### src/rtl/game_score_ctrl_if.sv
`default_nettype none
// ============================================================================
// Module      : game_score_ctrl_if
// Description : Signal bundle between the pong game-flow controller, the
//               pixel/collision logic, the BCD score counter and the text
//               overlay.
//               slave  modport : the game_score_ctrl side
//               master modport : the environment side (collision logic,
//                                score counter, overlay)
//               Signals:
//                 tick_60hz  1-cycle frame tick
//                 btn        debounced, synchronised start button level
//                 hit, miss  1-cycle collision pulses
//                 dig1, dig0 current BCD score (tens, units)
//                 d_inc      score increment strobe
//                 d_clr      score clear strobe
//                 gra_still  graphics frozen
//                 lives      balls remaining
//                 game_over  game-over screen select
//                 hs_dig1/0  high score (only with HIGH_SCORE_EN)
//               Optional feature macro: HIGH_SCORE_EN
// Revision    : 1.0 - initial release
// ============================================================================
interface game_score_ctrl_if;
  logic       tick_60hz;
  logic       btn;
  logic       hit;
  logic       miss;
  logic [3:0] dig1;
  logic [3:0] dig0;
  logic       d_inc;
  logic       d_clr;
  logic       gra_still;
  logic [2:0] lives;
  logic       game_over;
`ifdef HIGH_SCORE_EN
  logic [3:0] hs_dig1;
  logic [3:0] hs_dig0;
`endif

  modport slave (
    input  tick_60hz, btn, hit, miss, dig1, dig0,
`ifdef HIGH_SCORE_EN
    output hs_dig1, hs_dig0,
`endif
    output d_inc, d_clr, gra_still, lives, game_over
  );

  modport master (
    output tick_60hz, btn, hit, miss, dig1, dig0,
`ifdef HIGH_SCORE_EN
    input  hs_dig1, hs_dig0,
`endif
    input  d_inc, d_clr, gra_still, lives, game_over
  );
endinterface
`default_nettype wire

### src/rtl/game_score_ctrl.sv
`default_nettype none
// ============================================================================
// Module      : game_score_ctrl
// Description : Game-flow FSM for the VGA pong game. Sequences the 2-digit
//               BCD score counter (d_inc / d_clr strobes, reads dig1/dig0),
//               tracks the remaining balls, freezes graphics between balls
//               and times the game-over screen in frame ticks.
// Ports       : clk    system clock
//               reset  asynchronous, active-low reset
//               bus    game_score_ctrl_if.slave (see interface header)
// Parameters  : LIVES        balls per game (1..7)
//               WAIT_FRAMES  frame ticks the game-over screen is held (1..255)
// Options     : HIGH_SCORE_EN - adds a high-score register pair
//               (bus.hs_dig1 / bus.hs_dig0) updated at the end of each game.
// Revision    : 1.0 - initial release
// ============================================================================
module game_score_ctrl #(
  parameter int LIVES       = 3,
  parameter int WAIT_FRAMES = 120
) (
  input  wire logic        clk,
  input  wire logic        reset,
  game_score_ctrl_if.slave bus
);

  // --------------------------------------------------------------------------
  // State encoding
  // --------------------------------------------------------------------------
  typedef enum logic [1:0] {
    ST_NEWGAME = 2'd0,
    ST_PLAY    = 2'd1,
    ST_NEWBALL = 2'd2,
    ST_OVER    = 2'd3
  } state_t;

  localparam logic [2:0] C_LIVES_INIT = 3'(LIVES);
  localparam logic [7:0] C_WAIT_INIT  = 8'(WAIT_FRAMES);

  // --------------------------------------------------------------------------
  // Registers
  // --------------------------------------------------------------------------
  state_t     state_q,     state_d;
  logic [2:0] lives_q,     lives_d;
  logic [7:0] timer_q,     timer_d;
  logic       d_inc_q,     d_inc_d;
  logic       d_clr_q,     d_clr_d;
  logic       gra_still_q, gra_still_d;
  logic       game_over_q, game_over_d;
  logic       btn_q;

  logic       btn_rise;
  logic       score_sat;
  logic       enter_over;

  assign btn_rise  = bus.btn & ~btn_q;
  // 99 is the top of the two-digit counter; further hits must not wrap it.
  assign score_sat = (bus.dig1 == 4'd9) && (bus.dig0 == 4'd9);

  // --------------------------------------------------------------------------
  // State register
  // --------------------------------------------------------------------------
  always_ff @(posedge clk or negedge reset) begin
    if (!reset) begin
      state_q     <= ST_NEWGAME;
      lives_q     <= C_LIVES_INIT;
      timer_q     <= 8'd0;
      d_inc_q     <= 1'b0;
      d_clr_q     <= 1'b0;
      gra_still_q <= 1'b1;
      game_over_q <= 1'b0;
      btn_q       <= 1'b0;
    end else begin
      state_q     <= state_d;
      lives_q     <= lives_d;
      timer_q     <= timer_d;
      d_inc_q     <= d_inc_d;
      d_clr_q     <= d_clr_d;
      gra_still_q <= gra_still_d;
      game_over_q <= game_over_d;
      btn_q       <= bus.btn;
    end
  end

  // --------------------------------------------------------------------------
  // Next-state and registered-output logic
  // --------------------------------------------------------------------------
  always_comb begin
    state_d    = state_q;
    lives_d    = lives_q;
    timer_d    = timer_q;
    d_inc_d    = 1'b0;
    d_clr_d    = 1'b0;
    enter_over = 1'b0;

    case (state_q)
      ST_NEWGAME: begin
        if (btn_rise) begin
          state_d = ST_PLAY;
          d_clr_d = 1'b1;
          lives_d = C_LIVES_INIT;
        end
      end

      ST_PLAY: begin
        // Hit and miss are evaluated independently so a coincident pair
        // both scores and costs a life.
        if (bus.hit && !score_sat) begin
          d_inc_d = 1'b1;
        end
        if (bus.miss) begin
          if (lives_q <= 3'd1) begin
            lives_d    = 3'd0;
            state_d    = ST_OVER;
            timer_d    = C_WAIT_INIT;
            enter_over = 1'b1;
          end else begin
            lives_d = lives_q - 3'd1;
            state_d = ST_NEWBALL;
          end
        end
      end

      ST_NEWBALL: begin
        if (btn_rise) begin
          state_d = ST_PLAY;
        end
      end

      ST_OVER: begin
        if (bus.tick_60hz) begin
          // Reaching 1 (not 0) ends the hold so exactly WAIT_FRAMES ticks
          // are spent on the game-over screen.
          if (timer_q <= 8'd1) begin
            timer_d = 8'd0;
            state_d = ST_NEWGAME;
            lives_d = C_LIVES_INIT;
          end else begin
            timer_d = timer_q - 8'd1;
          end
        end
      end

      default: begin
        state_d = ST_NEWGAME;
        lives_d = C_LIVES_INIT;
        timer_d = 8'd0;
      end
    endcase

    // Frame/overlay flags follow the state being entered so that they
    // change on the same edge as the state itself.
    gra_still_d = (state_d != ST_PLAY);
    game_over_d = (state_d == ST_OVER);
  end

  // --------------------------------------------------------------------------
  // Optional high score
  // --------------------------------------------------------------------------
`ifdef HIGH_SCORE_EN
  logic [3:0] hs_dig1_q, hs_dig1_d;
  logic [3:0] hs_dig0_q, hs_dig0_d;

  always_ff @(posedge clk or negedge reset) begin
    if (!reset) begin
      hs_dig1_q <= 4'd0;
      hs_dig0_q <= 4'd0;
    end else begin
      hs_dig1_q <= hs_dig1_d;
      hs_dig0_q <= hs_dig0_d;
    end
  end

  // Packed BCD digits compare correctly as a plain 8-bit number
  // (tens in the upper nibble).
  always_comb begin
    hs_dig1_d = hs_dig1_q;
    hs_dig0_d = hs_dig0_q;
    if (enter_over && ({bus.dig1, bus.dig0} > {hs_dig1_q, hs_dig0_q})) begin
      hs_dig1_d = bus.dig1;
      hs_dig0_d = bus.dig0;
    end
  end

  assign bus.hs_dig1 = hs_dig1_q;
  assign bus.hs_dig0 = hs_dig0_q;
`else
  // enter_over has no consumer when the high score is absent.
  logic unused_enter_over;
  assign unused_enter_over = enter_over;
`endif

  // --------------------------------------------------------------------------
  // Outputs
  // --------------------------------------------------------------------------
  assign bus.d_inc     = d_inc_q;
  assign bus.d_clr     = d_clr_q;
  assign bus.gra_still = gra_still_q;
  assign bus.lives     = lives_q;
  assign bus.game_over = game_over_q;

endmodule
`default_nettype wire

### src/flat_wrapper.sv
// flat-port wrapper written by rule: the top's interface ports become plain ports
module game_score_ctrl_flat 
#(
  parameter int LIVES       = 3,
  parameter int WAIT_FRAMES = 120
)
  (clk, reset, bus_tick_60hz, bus_btn, bus_hit, bus_miss, bus_dig1, bus_dig0, bus_d_inc, bus_d_clr, bus_gra_still, bus_lives, bus_game_over);
  game_score_ctrl_if bus_i ();
  input  wire logic clk;
  input  wire logic reset;
  input wire logic [$bits(bus_i.tick_60hz)-1:0] bus_tick_60hz;
  input wire logic [$bits(bus_i.btn)-1:0] bus_btn;
  input wire logic [$bits(bus_i.hit)-1:0] bus_hit;
  input wire logic [$bits(bus_i.miss)-1:0] bus_miss;
  input wire logic [$bits(bus_i.dig1)-1:0] bus_dig1;
  input wire logic [$bits(bus_i.dig0)-1:0] bus_dig0;
  output wire logic [$bits(bus_i.d_inc)-1:0] bus_d_inc;
  output wire logic [$bits(bus_i.d_clr)-1:0] bus_d_clr;
  output wire logic [$bits(bus_i.gra_still)-1:0] bus_gra_still;
  output wire logic [$bits(bus_i.lives)-1:0] bus_lives;
  output wire logic [$bits(bus_i.game_over)-1:0] bus_game_over;
  assign bus_i.tick_60hz = bus_tick_60hz;
  assign bus_i.btn = bus_btn;
  assign bus_i.hit = bus_hit;
  assign bus_i.miss = bus_miss;
  assign bus_i.dig1 = bus_dig1;
  assign bus_i.dig0 = bus_dig0;
  assign bus_d_inc = bus_i.d_inc;
  assign bus_d_clr = bus_i.d_clr;
  assign bus_gra_still = bus_i.gra_still;
  assign bus_lives = bus_i.lives;
  assign bus_game_over = bus_i.game_over;
  game_score_ctrl #(.LIVES(LIVES), .WAIT_FRAMES(WAIT_FRAMES)) u_core (.clk(clk), .reset(reset), .bus(bus_i));
endmodule
### config.mk
export PLATFORM = asap7
export DESIGN_NAME = game_score_ctrl_flat
export DESIGN_NICKNAME = d
export VERILOG_FILES = /design/src/rtl/game_score_ctrl_if.sv /design/src/rtl/game_score_ctrl.sv /design/src/flat_wrapper.sv
export SDC_FILE = /design/constraint.sdc
export NUM_CORES = 1
export LEC_CHECK = 0
export ABC_AREA = 1
export BUFFER_PORTS_ARGS = -buffer_cell BUFx2_ASAP7_75t_R
export CAP_MARGIN = 10
export CORE_ASPECT_RATIO = 1.75
export CORE_MARGIN = 2
export CORE_UTILIZATION = 40
export CORNER = WC
export DETAILED_ROUTE_END_ITERATION = 7
export GPL_TIMING_DRIVEN = 0
export SLEW_MARGIN = 15
export SYNTH_ARGS = -nofsm -noshare
export SYNTH_HDL_FRONTEND = slang
export SYNTH_SLANG_ARGS = --single-unit
### constraint.sdc
# times in ps, capacitances in fF
create_clock -name clk -period 380 [get_ports clk]
set_input_delay 0 -clock clk [delete_from_list [all_inputs] [get_ports clk]]
set_output_delay 0 -clock clk [all_outputs]
set_load 10 [all_outputs]
# [Word level (Yosys, flattened, before mapping)]
# Index checks and enable logic that the tools add are counted.
[word_totals] ff_bits=18 in_bits=14 out_inout_bits=7 wordCells=56
[classes] n_addsub=2 order_cmp=2 eq_ne=12 mux=21 n_bitwise=2 n_reduce_logical=9
[op_table] op="2-to-1 mux 8 bit" count=4
[op_table] op="one-hot mux 8 bit (2 select lines)" count=1
[op_table] op="2-to-1 mux 3 bit" count=5
[op_table] op="one-hot mux 3 bit (3 select lines)" count=1
[op_table] op="equality test 4 bit, second input constant" count=2
[op_table] op="less-or-equal comparator 8 x 1 -> 1 bit, second input constant" count=1
[op_table] op="2-to-1 mux 2 bit" count=4
[op_table] op="inequality test 2 x 1 -> 1 bit, second input constant" count=4
[op_table] op="subtractor 8 x 1 -> 8 bit, second input constant" count=1
[op_table] op="equality test 2 bit, second input constant" count=3
[op_table] op="one-hot mux 2 bit (3 select lines)" count=1
[op_table] op="2-to-1 mux 1 bit" count=5
[op_table] op="AND reduction 5 bit" count=1
[op_table] op="inequality test 2 bit, second input constant" count=2
[op_table] op="AND reduction 4 bit" count=1
[op_table] op="less-or-equal comparator 3 x 1 -> 1 bit, second input constant" count=1
[op_table] op="nonzero test 3 bit" count=1
[op_table] op="subtractor 3 x 1 -> 3 bit, second input constant" count=1
[op_table] op="equality test 2 x 1 -> 1 bit, second input constant" count=1
[op_table] op="logical AND 1 bit" count=2
[op_table] op="logical NOT 2 bit" count=1
[op_table] op="nonzero test 2 bit" count=1
[op_table] op="OR reduction 2 bit" count=1
[op_table] op="AND 1 bit" count=1
[op_table] op="2 further kinds" count=2

# [Longest topological paths before layout]
[depth] word_depth=6 depth_mapped=6 depth_no_buf=6

# [Worst setup path after synthesis]
# No wires, ideal clock.
[synth_timing] path_type="reg2reg" start="reg u_core.state_q[1]" end="reg u_core.timer_q[2]" setup_ps=38.3 arrival_time_ps=325.2 t_required_ps=341.7 path_slack_ps=16.5 stages_incl_launch_ff=7 n_path_buf=0 period_less_slack_ps=363.5 cell_sequence="DFFASRHQNx1 NOR2x2 NAND2x2 NAND2x2 NAND2x2 NAND2x2 OAI21x1"
[synth_between] elab_chain_cells=3 word_cells_on_any_way=8 cone_classes="5 x eq/ne; 1 x mux; 2 x reduce/logical"
[synth_lines] element="start: declaration" line="game_score_ctrl.sv:42" rtl="state_t state_q, state_d;"
[synth_lines] element="start signal: assignment" line="game_score_ctrl.sv:73" rtl="state_q <= state_d;"
[synth_lines] element="equality test 2 x 1 -> 1 bit or equality test 2 bit (tied branches)" line="game_score_ctrl.sv:95" rtl="case (state_q)"
[synth_lines] element="inequality test 2 x 1 -> 1 bit (no source line), or another cell as far along"
[synth_lines] element="AND reduction 4 bit (no source line)"
[synth_lines] element="end signal: assignment" line="game_score_ctrl.sv:75" rtl="timer_q <= timer_d;"
[synth_lines] element="end: declaration" line="game_score_ctrl.sv:44" rtl="logic [7:0] timer_q, timer_d;"
# Several ways; a longest one is shown, not always the timed one.
# A chain may end at the register's enable or synchronous reset.

# [Worst setup path after layout]
[layout_timing] start="reg u_core.state_q[0]" end="reg u_core.timer_q[2]"
# Same word-level chain as after synthesis.

==> metrics.md <==
| Metric | Value |
|---|---|
| Worst Path Arrival | `398 ps` |
| CTS tree | `built` |
| Flops & latches, synth | `18` |
| Type of the worst min-delay path | `in2reg` |
| Global-route wire length before repair | `564 um` |
| Synth cell types | `21` |
| WHS Path Cells | `5` |
| Max-slew violations | `0` |
| Comb power frac | `between 60% and 70%` |
| Area grow syn2layout | `31.6%` |
| CP Data Required Time | `418 ps` |
| Worst R2R End | `u_core.timer_q[2]$_DFFE_PN0P_` |
| Die ar. | `114 sq um` |
| Core area | `41.1 sq um` |
| Dpl cells | `225` |
| Clock Sink Count | `18` |
| Syn. warnings | `1` |
| Internal Power | `0.000129 W` |
| Worst setup margin | `between 20 and 25 ps` |
| Vias in the first global route | `~1200` |
| Multi-input combinational cell area | `9.33 sq um` |
| Vias/cell | `between 4 and 5` |
| All-Layer GR Usage | `approximately 3.8%` |
| Setup Crit Path Kind | `reg2reg` |
| Pwr dens | `11700 nW/um^2` |
| Crit-path most repeated cell | `NAND2x2` |
| Worst hold start | `bus_tick_60hz` |
| # setup viols final | `0` |
| Hold path endpoint | `u_core.bus.game_over$_DFF_PN0_` |
| Row Count | `31` |
| Sequential share of power | `27.2%` |
| Crit Path Max Fanout | `6` |
| Per-cell routed wire length | `about 1.4 um` |
| Final Cycle Share | `94.6%` |
| Die Y | `12.7 um` |
| Final net count | `197` |
| Switching Share | `51.4%` |
| Buf/Inv on CP | `1` |
| Worst clock skew | `6.73 ps` |
| Clock latency on the worst-skew pair | `67 ps` |
| Place WS | `-14.5 ps` |
| Htree depth | `1` |
| Critical Path Start Type | `flip-flop` |
| Worst path slowest cell | `DFFASRHQNx1` |
| I/O pin count | `21` |
| Peak supply drop | `0.00364 V` |
| Largest net degree at the start of global routing | `19` |
| Starting density of the core | `a little over two fifths` |
| Endpoints failing hold | `0` |
| Sequential share of the synthesized area | `39.5%` |
| Cell Area, Synth | `17.3 sq um` |
| Post-route ant nets | `0` |
| Finished Layout Cells | `between 200 and 250` |
| Final HPWL DP | `276 um` |
| Reg2reg start | `u_core.state_q[0]$_DFF_PN0_` |
| Share of layout cells above drive strength 1 | `34.3%` |
| Slew HR | `57.8%` |
| Via count | `1204` |
| Diode count | `0` |
| Final min period | `359 ps` |
| Post-Synthesis Cells | `126` |
| Clock Tree Buf Depth | `2` |
| Max Fclk | `2780 MHz` |
| Worst-path cell chain | `BUFx3 -> NOR2x2 -> NAND2x2 -> NAND2x2 -> NAND2x2 -> NAND2x2 -> OAI21x1` |
| Iter 0 DRT Violations | `39` |
| Root Buffer | `BUFx2` |
| Storage cell area | `6.82 sq um` |
| Final global-route overflow total | `0` |
| FF-to-FF setup slack | `21 ps` |
| Final GP Congestion | `0.502` |
| Post-Route Setup TNS | `0 ps` |
| IO Port Bufs | `20` |
| Pre-Repair DR Iteration Count | `2` |
| Avg Synthesized Cell Area | `0.137 sq um` |
| Status | `complete, no violations` |
| Worst Tran Pin Value | `135 ps` |
| Worst hold margin | `2.07 ps` |
| Cts bufs inserted | `3` |
| Clock share of power | `7.4%` |
| DRC viols | `0` |
| CP max stage delay | `98 ps` |
| Max cap viols | `0` |
| Total power | `between 0.0002 and 0.0003 W` |
| Top cell family by delay on the critical path | `simple AND/OR/NAND/NOR gates` |
| Worst reg-to-reg path cell count | `7` |
| P_sw | `0.000137 W` |
| WL final | `around 340 um` |
| Leak Pwr | `203 nW` |
| Clk slew on worst S/H paths | `49 ps` |
| RSZ-0062 raised after global routing | `false` |
| Crit. End Element | `flip-flop` |
| Filler Cell Count | `241` |
| Die Span X | `~9.0 um` |
## per-layer routing
| layer | share of wire (%) | vias up | wire length (um) | track usage [%] |
|---|---|---|---|---|
| M1 | - | 487 | - | - |
| M2 | 36 | 666 | 121 | 7.29 |
| M3 | 55 | 42 | 188 | 8.61 |
| M4 | 5.9 | 9 | 20 | 0.949 |
| M5 | 2.4 | 0 | 8 | 1.19 |
| M6 | 0 | 0 | 0 | 0 |
| M7 | 0 | - | 0 | 0 |
## synth_stat cells, drive strengths merged
library cell | instances | area share (%)
TIEHI | 1 | 0.25
AOI21 | 12 | 8.1
XNOR2 | 1 | 0.93
DFFASRHQN | 18 | 39
AO21 | 4 | 2.0
AOI22 | 2 | 1.7
NOR2 | 8 | 4.7
AND3 | 1 | 0.51
OAI21 | 14 | 9.5
NAND2 | 21 | 13
INV | 25 | 6.6
NAND3 | 4 | 4.5
AND4 | 2 | 1.2
OR3 | 1 | 0.51
XOR2 | 2 | 1.9
AND2 | 10 | 5.6
## placed cells by master, fill, tap and decap left out, drive strengths merged
cell / count
INV: 25
TIEHI: 18
AND2: 10
AO21: 4
AND3: 1
AOI22: 2
XNOR2: 1
NAND2: 21
OAI21: 14
OR3: 1
XOR2: 2
BUF: 38
NAND3: 4
AND4: 2
DFFASRHQN: 18
NOR2: 8
AOI21: 12
## how the worst max path moves through the flow
stage | from | to | slack (ps) | cells after the start
after floorplan | u_core.state_q[1]$_DFF_PN0_ | u_core.timer_q[2]$_DFFE_PN0P_ | 17 | 6
after global placement | u_core.state_q[1]$_DFF_PN0_ | u_core.timer_q[2]$_DFFE_PN0P_ | -11 | 6
after detailed placement | u_core.state_q[1]$_DFF_PN0_ | u_core.timer_q[2]$_DFFE_PN0P_ | -15 | 6
after CTS | u_core.state_q[0]$_DFF_PN0_ | u_core.timer_q[2]$_DFFE_PN0P_ | 9 | 7
after global routing | u_core.timer_q[3]$_DFFE_PN0P_ | u_core.bus.lives[2]$_DFFE_PN0P_ | 6 | 5
final | u_core.state_q[0]$_DFF_PN0_ | u_core.timer_q[2]$_DFFE_PN0P_ | 21 | 7
## timing repair
| item | in CTS | in global routing |
|---|---|---|
| pin swaps | 0 | 1 |
| setup buffers | 3 | 0 |
| hold buffers | 12 | 0 |
| endpoints found under the setup margin | 5 | 1 |
| endpoints found under the hold margin | 30 | 0 |
| gates resized for setup | 0 | 1 |
## kinds of logic after synthesis
family | after synthesis | synth area share, %
simple gates | 47 | 29.6
buf+inv | 25 | 6.58
flops | 18 | 39.5
other cells | 1 | 0.253
compound gates | 32 | 21.3
xor+xnor | 3 | 2.78
## power groups by stage
stage	clock, W	sequential (W)	combinational, W
global placement	0	0.0000780	0.000159
detailed placement	0	0.0000784	0.000161
floorplan	0	0.0000762	0.000141
CTS	0.0000201	0.0000725	0.000174
finish	0.0000198	0.0000725	0.000174
global route	0.0000218	0.0000736	0.000183
## layout make-up
type,instances,share of cell area (%)
Multi-Input combinational cell,82,41.0
Timing Repair Buffer,35,11.6
Inverter,25,5.00
Clock buffer,3,0.962
Tie cell,18,3.46
Tap cell,62,7.95
Sequential cell,18,30.0
## state kept, by name, summed over array words and instances (netlist names)
name	count
u_core.state_q	2
u_core.timer_q	8
u_core.btn_q	1
u_core.bus.lives	3
u_core.bus.gra_still	1
u_core.bus.d_inc	1
u_core.bus.game_over	1
u_core.bus.d_clr	1
## tightest hold or removal path, stage by stage
cell,delay (ps)
BUFx2,19
BUFx2,28
INVx1,13
OAI21x1,27
OAI21x1,13
## through the flow
stage / util [%] / cell area (sq um)
finish: 55.3 / 22.7
global route: 55.3 / 22.7
CTS: 55.2 / 22.7
detailed placement: 51.8 / 21.3
global placement: 51.8 / 21.3
floorplan: - / 18.0
Note: power is estimated with default switching activity, not from simulation.
